## src/rtl/alu_op_sequencer_pkg.sv

```systemverilog
// ---------------------------------------------------------------------------
// alu_op_sequencer_pkg : shared widths, ALU function/flag codes, FSM states
// Revision: 1.0
// ---------------------------------------------------------------------------
`default_nettype none

`ifndef ALU_OP_SEQ_DEFINES
`define ALU_OP_SEQ_DEFINES
`define DATA_WIDTH        8
`define CONTROL_WIDTH     4

`define OUTPUT_A          4'h0
`define OUTPUT_B          4'h1
`define OUTPUT_A_PLUS_B   4'h2
`define OUTPUT_A_MINUS_B  4'h3
`define OUTPUT_A_AND_B    4'h4
`define OUTPUT_A_OR_B     4'h5
`define OUTPUT_A_XOR_B    4'h6
`define OUTPUT_NOT_A      4'h7

`define DEFAULT_FLAG      2'b00
`define ZERO_FLAG         2'b01
`define OVERFLOW_FLAG     2'b10
`define NEGATIVE_FLAG     2'b11
`endif

package alu_op_sequencer_pkg;

  localparam int CHAIN_BIT = `DATA_WIDTH - 1;

  typedef enum logic [2:0] {
    SEQ_IDLE   = 3'd0,
    SEQ_LOAD_A = 3'd1,
    SEQ_LOAD_B = 3'd2,
    SEQ_EXEC   = 3'd3,
    SEQ_HOLD   = 3'd4
  } seq_state_e;

endpackage

`default_nettype wire

```

## src/rtl/alu_op_sequencer.sv

```systemverilog
// ---------------------------------------------------------------------------
// alu_op_sequencer : opcode/A/B byte loader and result holder for eight_bit_alu
// Revision: 1.0
// ---------------------------------------------------------------------------
`default_nettype none

module alu_op_sequencer
  import alu_op_sequencer_pkg::*;
#(
  parameter int DATA_WIDTH    = `DATA_WIDTH,
  parameter int CONTROL_WIDTH = `CONTROL_WIDTH
) (
  input  logic                     clk_i,
  input  logic                     rst_n_i,
  input  logic [DATA_WIDTH-1:0]    data_i,
  input  logic                     valid_i,
  output logic                     ready_o,
  input  logic                     abort_i,
  output logic [DATA_WIDTH-1:0]    alu_a_o,
  output logic [DATA_WIDTH-1:0]    alu_b_o,
  output logic [CONTROL_WIDTH-1:0] alu_f_o,
  output logic                     alu_carry_o,
  input  logic [DATA_WIDTH-1:0]    alu_y_i,
  input  logic                     alu_carry_i,
  input  logic [1:0]               alu_flag_i,
  output logic [DATA_WIDTH-1:0]    result_o,
  output logic                     carry_o,
  output logic [1:0]               flag_o,
  output logic                     result_valid_o,
  input  logic                     result_ready_i
);

  seq_state_e               state_q, state_d;
  logic [DATA_WIDTH-1:0]    a_q, a_d;
  logic [DATA_WIDTH-1:0]    b_q, b_d;
  logic [CONTROL_WIDTH-1:0] f_q, f_d;
  logic                     chain_q, chain_d;
  logic                     carry_q, carry_d;
  logic [DATA_WIDTH-1:0]    result_q, result_d;
  logic [1:0]               flag_q, flag_d;
  logic                     valid_q, valid_d;

  always_ff @(posedge clk_i or negedge rst_n_i) begin
    if (!rst_n_i) begin
      state_q  <= SEQ_IDLE;
      a_q      <= '0;
      b_q      <= '0;
      f_q      <= '0;
      chain_q  <= 1'b0;
      carry_q  <= 1'b0;
      result_q <= '0;
      flag_q   <= `DEFAULT_FLAG;
      valid_q  <= 1'b0;
    end else begin
      state_q  <= state_d;
      a_q      <= a_d;
      b_q      <= b_d;
      f_q      <= f_d;
      chain_q  <= chain_d;
      carry_q  <= carry_d;
      result_q <= result_d;
      flag_q   <= flag_d;
      valid_q  <= valid_d;
    end
  end

  always_comb begin
    state_d  = state_q;
    a_d      = a_q;
    b_d      = b_q;
    f_d      = f_q;
    chain_d  = chain_q;
    carry_d  = carry_q;
    result_d = result_q;
    flag_d   = flag_q;
    valid_d  = valid_q;
    ready_o  = 1'b0;

    case (state_q)
      SEQ_IDLE: begin
        ready_o = 1'b1;
        if (valid_i) begin
          f_d     = data_i[CONTROL_WIDTH-1:0];
          chain_d = data_i[DATA_WIDTH-1];
          state_d = SEQ_LOAD_A;
        end
      end
      SEQ_LOAD_A: begin
        ready_o = 1'b1;
        if (valid_i) begin
          a_d     = data_i;
          state_d = SEQ_LOAD_B;
        end
      end
      SEQ_LOAD_B: begin
        ready_o = 1'b1;
        if (valid_i) begin
          b_d     = data_i;
          state_d = SEQ_EXEC;
        end
      end
      SEQ_EXEC: begin
        result_d = alu_y_i;
        flag_d   = alu_flag_i;
        carry_d  = alu_carry_i;
        valid_d  = 1'b1;
        state_d  = SEQ_HOLD;
      end
      SEQ_HOLD: begin
        if (result_ready_i) begin
          valid_d = 1'b0;
          state_d = SEQ_IDLE;
        end
      end
      default: state_d = SEQ_IDLE;
    endcase

    // Abort wins over everything: drop any byte or capture from this cycle.
    if (abort_i) begin
      state_d  = SEQ_IDLE;
      a_d      = a_q;
      b_d      = b_q;
      f_d      = f_q;
      chain_d  = chain_q;
      carry_d  = carry_q;
      result_d = result_q;
      flag_d   = flag_q;
      valid_d  = 1'b0;
    end
  end

  assign alu_a_o        = a_q;
  assign alu_b_o        = b_q;
  assign alu_f_o        = f_q;
  assign alu_carry_o    = chain_q & carry_q;
  assign result_o       = result_q;
  assign carry_o        = carry_q;
  assign flag_o         = flag_q;
  assign result_valid_o = valid_q;

endmodule

`default_nettype wire

```

## config.mk

```make
export PLATFORM = ihp-sg13g2
export DESIGN_NAME = alu_op_sequencer
export DESIGN_NICKNAME = d
export VERILOG_FILES = /design/src/rtl/alu_op_sequencer_pkg.sv /design/src/rtl/alu_op_sequencer.sv
export SDC_FILE = /design/constraint.sdc
export NUM_CORES = 1
export LEC_CHECK = 0
export BUFFER_PORTS_ARGS = -buffer_cell sg13g2_buf_4
export CAP_MARGIN = 25
export CORE_MARGIN = 20
export CORE_UTILIZATION = 35
export CTS_CLUSTER_DIAMETER = 100
export CTS_CLUSTER_SIZE = 8
export DETAILED_ROUTE_END_ITERATION = 16
export PLACE_DENSITY = 0.59
export SYNTH_ARGS = -nofsm -noshare
export SYNTH_HDL_FRONTEND = slang
export SYNTH_SLANG_ARGS = --single-unit
```

## constraint.sdc

```tcl
create_clock -name clk_i -period 1.1 [get_ports clk_i]
set_input_delay 0.055 -clock clk_i [delete_from_list [all_inputs] [get_ports clk_i]]
set_output_delay 0.055 -clock clk_i [all_outputs]
set_load 0.01 [all_outputs]
```

Word level (Yosys, flattened, before mapping). Cells that the tools add are included.

$add $sub $neg: 0. Multipliers: 0. Divide/modulo/power cells: 0. $lt $le $gt $ge: 0. Equality and inequality tests: 8. Shift-type cells: 0. Multiplexer cells: 10. Bitwise operators: 2. Reductions and logical operators: 9.

Operators with widths (count): $mux W3 (5); $pmux W3 S5 (1); $ne A3 B3 Y1 const B (4); $reduce_and A3 Y1 (3); $eq A3 B2 Y1 const B (2); $reduce_and A2 Y1 (2); $reduce_and A4 Y1 (1); $eq A3 B1 Y1 const B (1); $eq A3 B3 Y1 const B (1); $logic_not A3 Y1 (1); $mux W1 (3); $reduce_bool A3 Y1 (1); $reduce_or A3 Y1 (1); $pmux W1 S2 (1); $and A1 B1 Y1 (1); $not A1 Y1 (1).

Register bits after elaboration: 36. Latch bits: 0. Memory bits (writable): 0. ROM bits: 0. Bits of input ports: 24. Word-level logic and storage cells: 38. Memories: 0.

Logic depth before layout (Yosys ltp). Gate-level depths: netlist of the first run.

Depth after elaboration: 3. Depth in mapped cells: 5.

Least setup slack after synthesis of the first run. Ideal clock, no wire load.

Path kind: register to register. Start: reg state_q[2]. End: reg carry_q (netlist: carry_o). Arrival: 0.754 ns. Path slack: 0.224 ns. Cell stages (with the launch flop): 5. Buffers on the path: 1. Cells stage by stage: dfrbpq_1 > or2_1 > nor2_1 > buf_8 > mux2_1.

Word-level cells in the longest chain between the ends: 2.

Ends and longest elaborated chain: from (decl) (RTL line alu_op_sequencer.sv:33) `seq_state_e state_q, state_d;`; from (signal assigned) (RTL line alu_op_sequencer.sv:55) `state_q <= state_d;`; $eq A3 B2 Y1 (RTL line alu_op_sequencer.sv:79) `case (state_q)`; $reduce_and A2 Y1 (no source line); to (signal assigned) (RTL line alu_op_sequencer.sv:60) `carry_q <= carry_d;`; to (decl) (RTL line alu_op_sequencer.sv:38) `logic carry_q, carry_d;`.

No other way between the ends. A chain may end at the register's enable or synchronous reset.

Worst setup path after layout of the first run.
Start: in abort_i. End: reg b_q[2] (netlist: alu_b_o[2]).

Word-level cells in the longest chain between the ends: 2.

Ends and longest elaborated chain: from (decl) (RTL line alu_op_sequencer.sv:18) `input logic abort_i,`; $not A1 Y1 (no source line); $reduce_and A3 Y1 (no source line); to (signal assigned) (RTL line alu_op_sequencer.sv:47) `b_q <= '0;`; to (signal assigned) (RTL line alu_op_sequencer.sv:57) `b_q <= b_d;`; to (decl) (RTL line alu_op_sequencer.sv:35) `logic [DATA_WIDTH-1:0] b_q, b_d;`.

No other way between the ends.

==> results.py, run 1 <==
metrics = {
    "min_path": {
        "worstHoldPathType": "primary input to flop",
    },
    "yosys": {
        "ys_types": 18,
        "synth_commonest_cells": "dfrbpq_1, mux2_1, a21oi_1, nand2b_1, nor2_1",
        "syn-num-nets": 118,
        "yosys_most_used_dff": "dfrbpq_1",
        "synth.yosys.warnings": 1,
        "syn_avg_cell_area_sq_um": 28.2,
        "synth_seq_cells": 36,
        "yosys.area.top_type_share_pct": 66.6,
        "ys_seq_area_share_pct": 66.6,
        "syn-instance-count": 94,
        "syn-cell-area_sq_um": 2650,
        "yosysTopAreaCell": "dfrbpq_1",
        "yosys-top-cells-area": "dfrbpq_1, mux2_1, buf_8",
        "synth.most_common_cell": "dfrbpq_1",
    },
    "cts": {
        "clkTransAtPathRegs_ns": 0.04,
        "cts_tree": "done",
        "clock_sinks": 36,
        "ctsRootBufferMaster": "buf_4",
        "cts-buffers-inserted": 9,
        "clk_latency_ns": 0.23,
        "clk_path_buf_depth": 2,
        "post-cts-setup-buffer-count": 0,
        "htree_levels": 3,
    },
    "timing": {
        "hold_viol": 0,
        "max_freq_ghz": 0.961,
        "drv_fanout": 0,
        "post-route-period-util_pct": 94.6,
        "hold_slack_ns": 0.0170,
        "timing.setup.tns_ns": 0,
        "drv_slew": 0,
        "worstMarginPinSlew_ns": 0.266,
        "fin_crit_ns": 1.04,
        "worst_slack_ns": 0.0598,
        "setup_violations": 0,
        "skew_ns": 0.00647,
        "max_slew_margin_pct": 89.4,
        "rsz0062_at_grt": "no",
    },
    "die": {
        "taps": 0,
        "rows": 22,
        "die_w_um": 127,
        "floorplan.initialDensity_pct": 36.8,
        "dieArea_sq_um": 16100,
        "io_pins": 58,
        "fp.coreArea_sq_um": 7190,
        "die_y_um": 127,
    },
    "placement": {
        "gp_congestion": 0.507,
        "place_area_sq_um": 3510,
        "preCtsSetupSlack_ns": 0.0755,
        "io_buffers": 57,
        "dpl.hpwl_mm": 4.30,
    },
    "critical_path": {
        "worstPathMaxFanout": 8,
        "cp.required_ns": 1.20,
        "cp-start-kind": "primary input",
        "arrival_ns": 1.14,
        "crit_path_end_kind": "flop",
        "crit_type": "primary input to flop",
    },
    "finish": {
        "antenna_cells": 0,
        "areaGrowthSynthToFinish_pct": 45.9,
        "drive_gt1_share_pct": 39.5,
        "fin_nets": 207,
        "final_area_sq_um": 3860,
        "utilization_pct": 53.7,
    },
    "pwr": {
        "clock_power_share_pct": 16.3,
        "max-vdd-ir-drop_v": 0.00354,
        "switching_share_pct": 18.3,
        "switchingPower_mw": 0.687,
        "p_per_area_nw_per_um2": 974,
        "p_int_mw": 3.07,
        "seq_power_share_pct": 62.4,
        "p_leak_nw": 241,
        "p_comb_share_pct": 21.4,
    },
    "global_route": {
        "grt_max_degree": 9,
        "track_usage_pct": 4.98,
        "grt_first_pass_wirelength_mm": 8.12,
        "grt_pass1_vias": 1098,
        "antenna_found_initial": 0,
        "grt.overflow.total": 0,
    },
    "drt": {
        "drt_iter0_drc": 34,
        "wl_metal3_mm": 2.52,
        "drt_wl_total_mm": 5.45,
        "wirelength_metal2_mm": 2.90,
        "route.vias.total": 1028,
        "metal4_length_um": 35,
        "top_layer": "Metal4",
        "drc": 0,
        "viasPerCell": 5.56,
        "drt.antenna.violating_nets": 0,
        "drt-pass1-iter-count": 4,
        "wl_per_cell_um": 29.5,
    },
    "outcome": {
        "status": "completed",
    },
    "job": {
        "drv_cap": 0,
    },
}
==> placed cells by master (no fill, tap or decap) <==
cell type | synthesis | layout
a21o_1 | 1 | 1
a21oi_1 | 3 | 3
a221oi_1 | 1 | 1
and2_1 | 1 | 1
buf_1 | 0 | 8
buf_2 | 0 | 3
buf_4 | 1 | 67
dfrbpq_1 | 36 | 36
dlygate4sd3_1 | 0 | 12
inv_1 | 2 | 6
mux2_1 | 32 | 32
mux2_2 | 1 | 1
nand2_1 | 1 | 1
nand2b_1 | 3 | 3
nand3b_1 | 2 | 2
nor2_1 | 3 | 3
nor2_2 | 1 | 1
nor4_2 | 1 | 1
or2_1 | 2 | 2
or4_1 | 1 | 1
==> layout make-up <==
class                      count  area [sq um]
clock buffer                   9           131
clock inverter                 4          21.8
fill                         385          3320
inverter                       2          10.9
multi-input combinational     53           811
sequential                    36          1760
timing repair buffer          81          1120
==> logic make-up (layout without fill, tap and decap cells) <==
group	Yosys count	in the layout	share of synthesized area [%]
buf+inv	5	96	2.74
flops	36	36	66.6
simple gates	15	15	5.89
mux	33	33	22.7
compound gates	5	5	2.06
==> registers in the layout (all words and copies together) (netlist names) <==
name	count
chain_q	1
state_q	3
carry_o	1
result_o	8
flag_o	2
alu_f_o	4
alu_a_o	8
alu_b_o	8
result_valid_o	1
==> worst paths after layout <==
check	start	slack, ns	cells after the start	endpoint
setup / recovery	abort_i	0.06	5	alu_b_o[2]$_DFFE_PN0P_
hold / removal	alu_y_i[3]	0.02	2	result_o[3]$_DFFE_PN0P_
setup reg to reg	state_q[1]$_DFFE_PN0P_	0.09	3	alu_b_o[2]$_DFFE_PN0P_
hold reg to reg	chain_q$_DFFE_PN0P_	0.32	1	chain_q$_DFFE_PN0P_
max in group asynchronous	rst_n_i	0.79	2	alu_a_o[6]$_DFFE_PN0P_
min in group asynchronous	rst_n_i	0.16	2	state_q[2]$_DFFE_PN0P_
==> worst max-delay path: stages <==
cell,delay [ns]
dlygate4sd3_1,0.36
buf_4,0.09
nand2b_1,0.11
or4_1,0.34
mux2_1,0.19
==> power groups by stage <==
stage	Combinational [mW]	Sequential [mW]	Clock, mW
floorplan	0.214	2.40	0
global placement	0.783	2.36	0
detailed placement	0.792	2.37	0
CTS	0.800	2.35	0.631
global route	0.865	2.37	0.691
finish	0.803	2.35	0.612
==> per-stage QoR <==
stage	instances	power (mW)
2_1_floorplan	94	2.61
3_3_place_gp	160	3.14
3_5_place_dp	160	3.16
4_1_cts	174	3.78
5_1_grt	185	3.93
6_report	185	3.76
==> routing by layer <==
layer	GRT usage, %	up-vias
Metal5	0	-
Metal4	0	0
Metal3	7.91	10
Metal2	12.6	477
Metal1	-	541
==> repair_timing <==
action / in CTS / in global routing
hold buffers: 1 / 11
endpoints found under the hold margin: 2 / 12
endpoints found under the setup margin: 0 / 1
gates resized for setup: 0 / 1
(Power assumes the default switching activity.)
==> run 2: changes to the inputs <==
--- a/config.mk
+++ b/config.mk
@@ -12,7 +12,7 @@
 export CTS_CLUSTER_DIAMETER = 100
 export CTS_CLUSTER_SIZE = 8
 export DETAILED_ROUTE_END_ITERATION = 16
-export PLACE_DENSITY = 0.59
+export PLACE_DENSITY = 0.62
 export SYNTH_ARGS = -nofsm -noshare
 export SYNTH_HDL_FRONTEND = slang
 export SYNTH_SLANG_ARGS = --single-unit
==> constraint.sdc (replaced) <==
create_clock -name clk_i -period 0.9 [get_ports clk_i]
set_input_delay 0.045 -clock clk_i [delete_from_list [all_inputs] [get_ports clk_i]]
set_output_delay 0.045 -clock clk_i [all_outputs]
set_load 0.01 [all_outputs]
==> run 2 against run 1 <==
Global-route usage fell by 0.19 points. Register-to-register slack got worse by 0.06 ns. Sequential share of layout area fell by 0.056 points. Utilization rose by 0.18 points. Clock power rose by 21%. Clock-buffer cell count did not move. First-iteration DRC count rose by 38%. Largest power group unchanged. Flip-flop and latch count is the same. Via count fell by 2.9%. Routed wire length barely moved. Non-clock buffer count rose by 2.
==> results.py, run 2 (same netlist as run 1, synthesis figures left out) <==
metrics = {
    "timing": {
        "timing.setup.tns_ns": 0,
        "drv_slew": 0,
        "worst_slack_ns": 0.0266,
        "skew_ns": 0.00410,
        "max_slew_margin_pct": 90.9,
        "post-route-period-util_pct": 97.0,
        "fin_crit_ns": 0.873,
        "setup_violations": 0,
        "drv_fanout": 0,
        "worstMarginPinSlew_ns": 0.228,
        "hold_viol": 0,
        "max_freq_ghz": 1.15,
    },
    "finish": {
        "seq_area_sq_um": 1770,
        "antenna_cells": 0,
        "final_common_cell": "buf_4",
        "fin_nets": 209,
        "areaGrowthSynthToFinish_pct": 46.3,
        "multiInputGateArea_sq_um": 811,
        "most-common-layout-cells": "buf_4, dfrbpq_1, mux2_1, buf_1",
        "nFillCells": 383,
        "drive_gt1_share_pct": 41.7,
    },
    "global_route": {
        "grt_max_degree": 9,
        "grt.overflow.total": 0,
        "grt_pass1_vias": 1094,
        "use_metal2_pct": 12.2,
        "use_metal3_pct": 7.56,
        "antenna_found_initial": 0,
        "metal4_usage_pct": 0,
        "grt_busiest_layer": "Metal2",
        "track_usage_pct": 4.80,
        "grt_first_pass_wirelength_mm": 8.01,
    },
    "critical_path": {
        "cp.required_ns": 1.00,
        "max_stage_delay_ns": 0.19,
        "crit_chain": "or2_1, nor2_1, buf_4, mux2_1",
        "crit_path_end_kind": "flop",
        "cp-start-kind": "flop",
        "arrival_ns": 0.98,
        "worstPathMaxFanout": 7,
        "crit_type": "flop to flop",
        "slowest_stage": "dfrbpq_1",
    },
    "pwr": {
        "p_per_area_nw_per_um2": 1190,
        "p_total_mw": 4.60,
        "seq_power_share_pct": 62.5,
        "p_int_mw": 3.76,
        "switching_share_pct": 18.3,
        "clock_power_share_pct": 16.1,
        "switchingPower_mw": 0.839,
        "p_leak_nw": 240,
        "p_comb_share_pct": 21.4,
        "max-vdd-ir-drop_v": 0.00435,
    },
    "placement": {
        "preCtsSetupSlack_ns": 0.00197,
        "dpl.hpwl_mm": 4.41,
        "gp_congestion": 0.499,
        "io_buffers": 57,
    },
    "drt": {
        "route.vias.total": 998,
        "drt_wl_total_mm": 5.45,
        "drt.antenna.violating_nets": 0,
        "drc": 0,
        "drt-pass1-iter-count": 3,
        "wl_per_cell_um": 29.1,
        "drt_iter0_drc": 47,
        "viasPerCell": 5.34,
    },
    "die": {
        "io_pins": 58,
        "floorplan.initialDensity_pct": 36.8,
        "die_y_um": 127,
        "fp.coreArea_sq_um": 7190,
        "dieArea_sq_um": 16100,
        "taps": 0,
        "die_w_um": 127,
        "rows": 22,
    },
    "cts": {
        "clkTransAtPathRegs_ns": 0.04,
        "htree_levels": 3,
        "clock_sinks": 36,
        "ctsRootBufferMaster": "buf_4",
        "cts_tree": "done",
        "clk_latency_ns": 0.22,
        "clk_path_buf_depth": 2,
        "cts-buffers-inserted": 9,
    },
    "min_path": {
        "worstHoldPathType": "primary input to flop",
    },
    "outcome": {
        "status": "completed",
    },
    "job": {
        "drv_cap": 0,
    },
}
run 2: changes by cell type in the layout (fill, tap and decap cells not counted):
cell	change
dlygate4sd3_1	-6
dfrbpq_2	+2
buf_8	+3
buf_1	+5
dfrbpq_1	-2
run 2: through the flow:
stage                     util, %  instance area (sq um)  std cells  hold WS, ns
after floorplan                 -                   2650         94       0.0977
after global placement       49.8                   3580        165        0.183
after detailed placement     49.8                   3580        165        0.184
after CTS                    52.2                   3750        179      0.00201
after global routing         53.9                   3870        187   -0.0000681
final                        53.9                   3870        187       0.0177
run 2: final timing paths:
path / from / to / slack [ns] / cells after the start
max: state_q[2]$_DFFE_PN0P_ / result_o[1]$_DFFE_PN0P_ / 0.03 / 4
min: alu_y_i[7] / result_o[7]$_DFFE_PN0P_ / 0.02 / 2
max reg2reg: state_q[2]$_DFFE_PN0P_ / result_o[1]$_DFFE_PN0P_ / 0.03 / 4
min reg2reg: chain_q$_DFFE_PN0P_ / chain_q$_DFFE_PN0P_ / 0.32 / 1
max in group asynchronous: rst_n_i / flag_o[0]$_DFFE_PN0P_ / 0.18 / 4
min in group asynchronous: rst_n_i / alu_b_o[3]$_DFFE_PN0P_ / 0.38 / 2
run 2: routing by layer:
metal | vias to the layer above | routed length [um]
Metal4 | 0 | 0
Metal3 | 0 | 2390
Metal5 | - | 0
Metal2 | 451 | 3060
Metal1 | 547 | -
run 2: power groups by stage:
stage | clock [mW] | sequential [mW] | combinational (mW)
floorplan | 0 | 2.93 | 0.262
global placement | 0 | 2.89 | 0.975
detailed placement | 0 | 2.90 | 0.979
CTS | 0.767 | 2.88 | 0.991
global route | 0.826 | 2.91 | 1.05
finish | 0.740 | 2.87 | 0.985
run 2: final cells by class:
type / instances / share of cell area, %
Multi-Input combinational cell: 53 / 20.9
Clock inverter: 4 / 0.562
Timing Repair Buffer: 83 / 29.2
Sequential cell: 36 / 45.6
Inverter: 2 / 0.281
Clock buffer: 9 / 3.37
run 2: timing repair:
action | CTS | global route
hold endpoints to repair | 2 | 5
setup buffers | 0 | 3
endpoints found under the setup margin | 14 | 15
gates resized for setup | 1 | 4
hold buffers | 1 | 5
pin swaps | 0 | 1
run 2: worst max-delay path, delay by kind of cell, from the launching register on:
family,cells,cell delay [ns]
buf+inv,1,0.15
flops,1,0.19
mux,1,0.17
simple gates,2,0.26
==> run 3: changes to the inputs <==
--- a/config.mk
+++ b/config.mk
@@ -12,7 +12,7 @@
 export CTS_CLUSTER_DIAMETER = 100
 export CTS_CLUSTER_SIZE = 8
 export DETAILED_ROUTE_END_ITERATION = 16
-export PLACE_DENSITY = 0.62
+export PLACE_DENSITY = 0.61
 export SYNTH_ARGS = -nofsm -noshare
 export SYNTH_HDL_FRONTEND = slang
 export SYNTH_SLANG_ARGS = --single-unit
==> run 3 against run 2 <==
Sequential share of layout area grew 0.72 points. Sequential power is essentially flat. Critical endpoint is now alu_b_o[2]$_DFFE_PN0P_. Largest power group unchanged. Clock power is essentially flat. First-iteration DRC count shrank 36%.
==> results.py, run 3 (same netlist as run 1, synthesis figures left out) <==
metrics = {
    "die": {
        "io_pins": 58,
        "rows": 22,
        "die_y_um": 127,
        "fp.coreArea_sq_um": 7190,
        "taps": 0,
        "floorplan.initialDensity_pct": 36.8,
        "dieArea_sq_um": 16100,
        "die_w_um": 127,
    },
    "finish": {
        "fin_nets": 203,
        "final_area_sq_um": 3810,
        "utilization_pct": 53.1,
        "final_common_cell": "buf_4",
        "drive_gt1_share_pct": 43.1,
        "most-common-layout-cells": "buf_4, dfrbpq_1, mux2_1, buf_1, inv_1",
        "antenna_cells": 0,
        "areaGrowthSynthToFinish_pct": 44.1,
    },
    "outcome": {
        "status": "completed",
    },
    "job": {
        "drv_cap": 0,
    },
    "timing": {
        "rsz0062_at_grt": "no",
        "setup_violations": 0,
        "skew_ns": 0.00285,
        "post-route-period-util_pct": 95.9,
        "max_slew_margin_pct": 91.5,
        "fin_crit_ns": 0.863,
        "worstMarginPinSlew_ns": 0.212,
        "drv_slew": 0,
        "drv_fanout": 0,
        "hold_viol": 0,
        "worst_slack_ns": 0.0371,
        "max_freq_ghz": 1.16,
        "hold_slack_ns": 0.0165,
    },
    "cts": {
        "cts-buffers-inserted": 9,
        "cts_tree": "done",
        "ctsRootBufferMaster": "buf_4",
        "clk_path_buf_depth": 2,
        "clock_sinks": 36,
        "clkTransAtPathRegs_ns": 0.04,
        "clk_latency_ns": 0.22,
        "htree_levels": 3,
    },
    "critical_path": {
        "max_stage_delay_ns": 0.23,
        "cp-start-kind": "flop",
        "arrival_ns": 0.97,
        "worstPathMaxFanout": 8,
        "crit_type": "flop to flop",
        "cp.required_ns": 1.00,
        "crit_chain": "inv_1, or4_1, buf_8, mux2_1",
        "slowest_stage": "dfrbpq_1",
        "crit_path_end_kind": "flop",
    },
    "pwr": {
        "p_leak_nw": 241,
        "p_total_mw": 4.58,
        "max-vdd-ir-drop_v": 0.00281,
        "p_per_area_nw_per_um2": 1200,
    },
    "global_route": {
        "track_usage_pct": 4.77,
        "antenna_found_initial": 0,
        "grt.overflow.total": 0,
        "grt_max_degree": 9,
        "grt_pass1_vias": 1107,
        "grt_first_pass_wirelength_mm": 7.98,
    },
    "placement": {
        "io_buffers": 57,
        "preCtsSetupSlack_ns": -0.0179,
        "place_area_sq_um": 3590,
        "gp_congestion": 0.483,
        "dpl.hpwl_mm": 4.35,
    },
    "min_path": {
        "worstHoldPathType": "primary input to flop",
    },
    "drt": {
        "drt-pass1-iter-count": 4,
        "drt_wl_total_mm": 5.34,
        "drc": 0,
        "wl_per_cell_um": 29.5,
        "drt_iter0_drc": 30,
        "drt.antenna.violating_nets": 0,
        "route.vias.total": 979,
        "viasPerCell": 5.41,
    },
}
==> run 3: worst max-delay path, delay by kind of cell, from the launching register on <==
family / cells / cell delay (ns)
buffers and inverters: 2 / 0.15
muxes: 1 / 0.13
DFF: 1 / 0.23
and+or+nand+nor: 1 / 0.22
==> run 3: layout make-up <==
type / instances / area (sq um)
inverter: 2 / 10.9
multi-input combinational: 53 / 815
clock inverter: 4 / 21.8
fill: 395 / 3370
sequential: 36 / 1770
clock buffer: 9 / 131
timing repair buffer: 77 / 1070
==> run 3: stage by stage <==
stage / TNS [ns] / cells
finish: 0 / 181
global route: 0 / 181
CTS: 0 / 178
detailed placement: -0.0502 / 164
global placement: 0 / 164
floorplan: 0 / 94
==> run 3: metal layers <==
| layer | track usage (%) | vias to the layer above | part of all wire (%) | routed length (um) |
|---|---|---|---|---|
| Metal5 | 0 | - | 0 | 0 |
| Metal4 | 0 | 0 | 0.24 | 13 |
| Metal3 | 6.91 | 6 | 43 | 2270 |
| Metal2 | 13.0 | 439 | 57 | 3050 |
| Metal1 | - | 534 | - | - |
==> run 3: final timing paths <==
check	start	to	slack [ns]	cells past startpoint
hold reg to reg	result_o[2]$_DFFE_PN0P_	result_o[2]$_DFFE_PN0P_	0.32	1
max in group asynchronous	rst_n_i	alu_b_o[6]$_DFFE_PN0P_	0.60	2
hold / removal	alu_y_i[4]	result_o[4]$_DFFE_PN0P_	0.02	2
setup reg to reg	state_q[1]$_DFFE_PN0P_	alu_b_o[2]$_DFFE_PN0P_	0.04	4
setup / recovery	state_q[1]$_DFFE_PN0P_	alu_b_o[2]$_DFFE_PN0P_	0.04	4
min in group asynchronous	rst_n_i	state_q[1]$_DFFE_PN0P_	0.03	1
==> run 3: report_power, final <==
group	internal (mW)	switching, mW
Combinational	0.656	0.318
Sequential	2.71	0.152
Clock	0.379	0.360
==> run 3: what timing repair did <==
action	CTS	global route
hold buffers	1	2
pin swaps	0	1
setup endpoints to repair	5	14
setup buffers	0	1
endpoints found under the hold margin	2	2
gates resized for setup	2	3
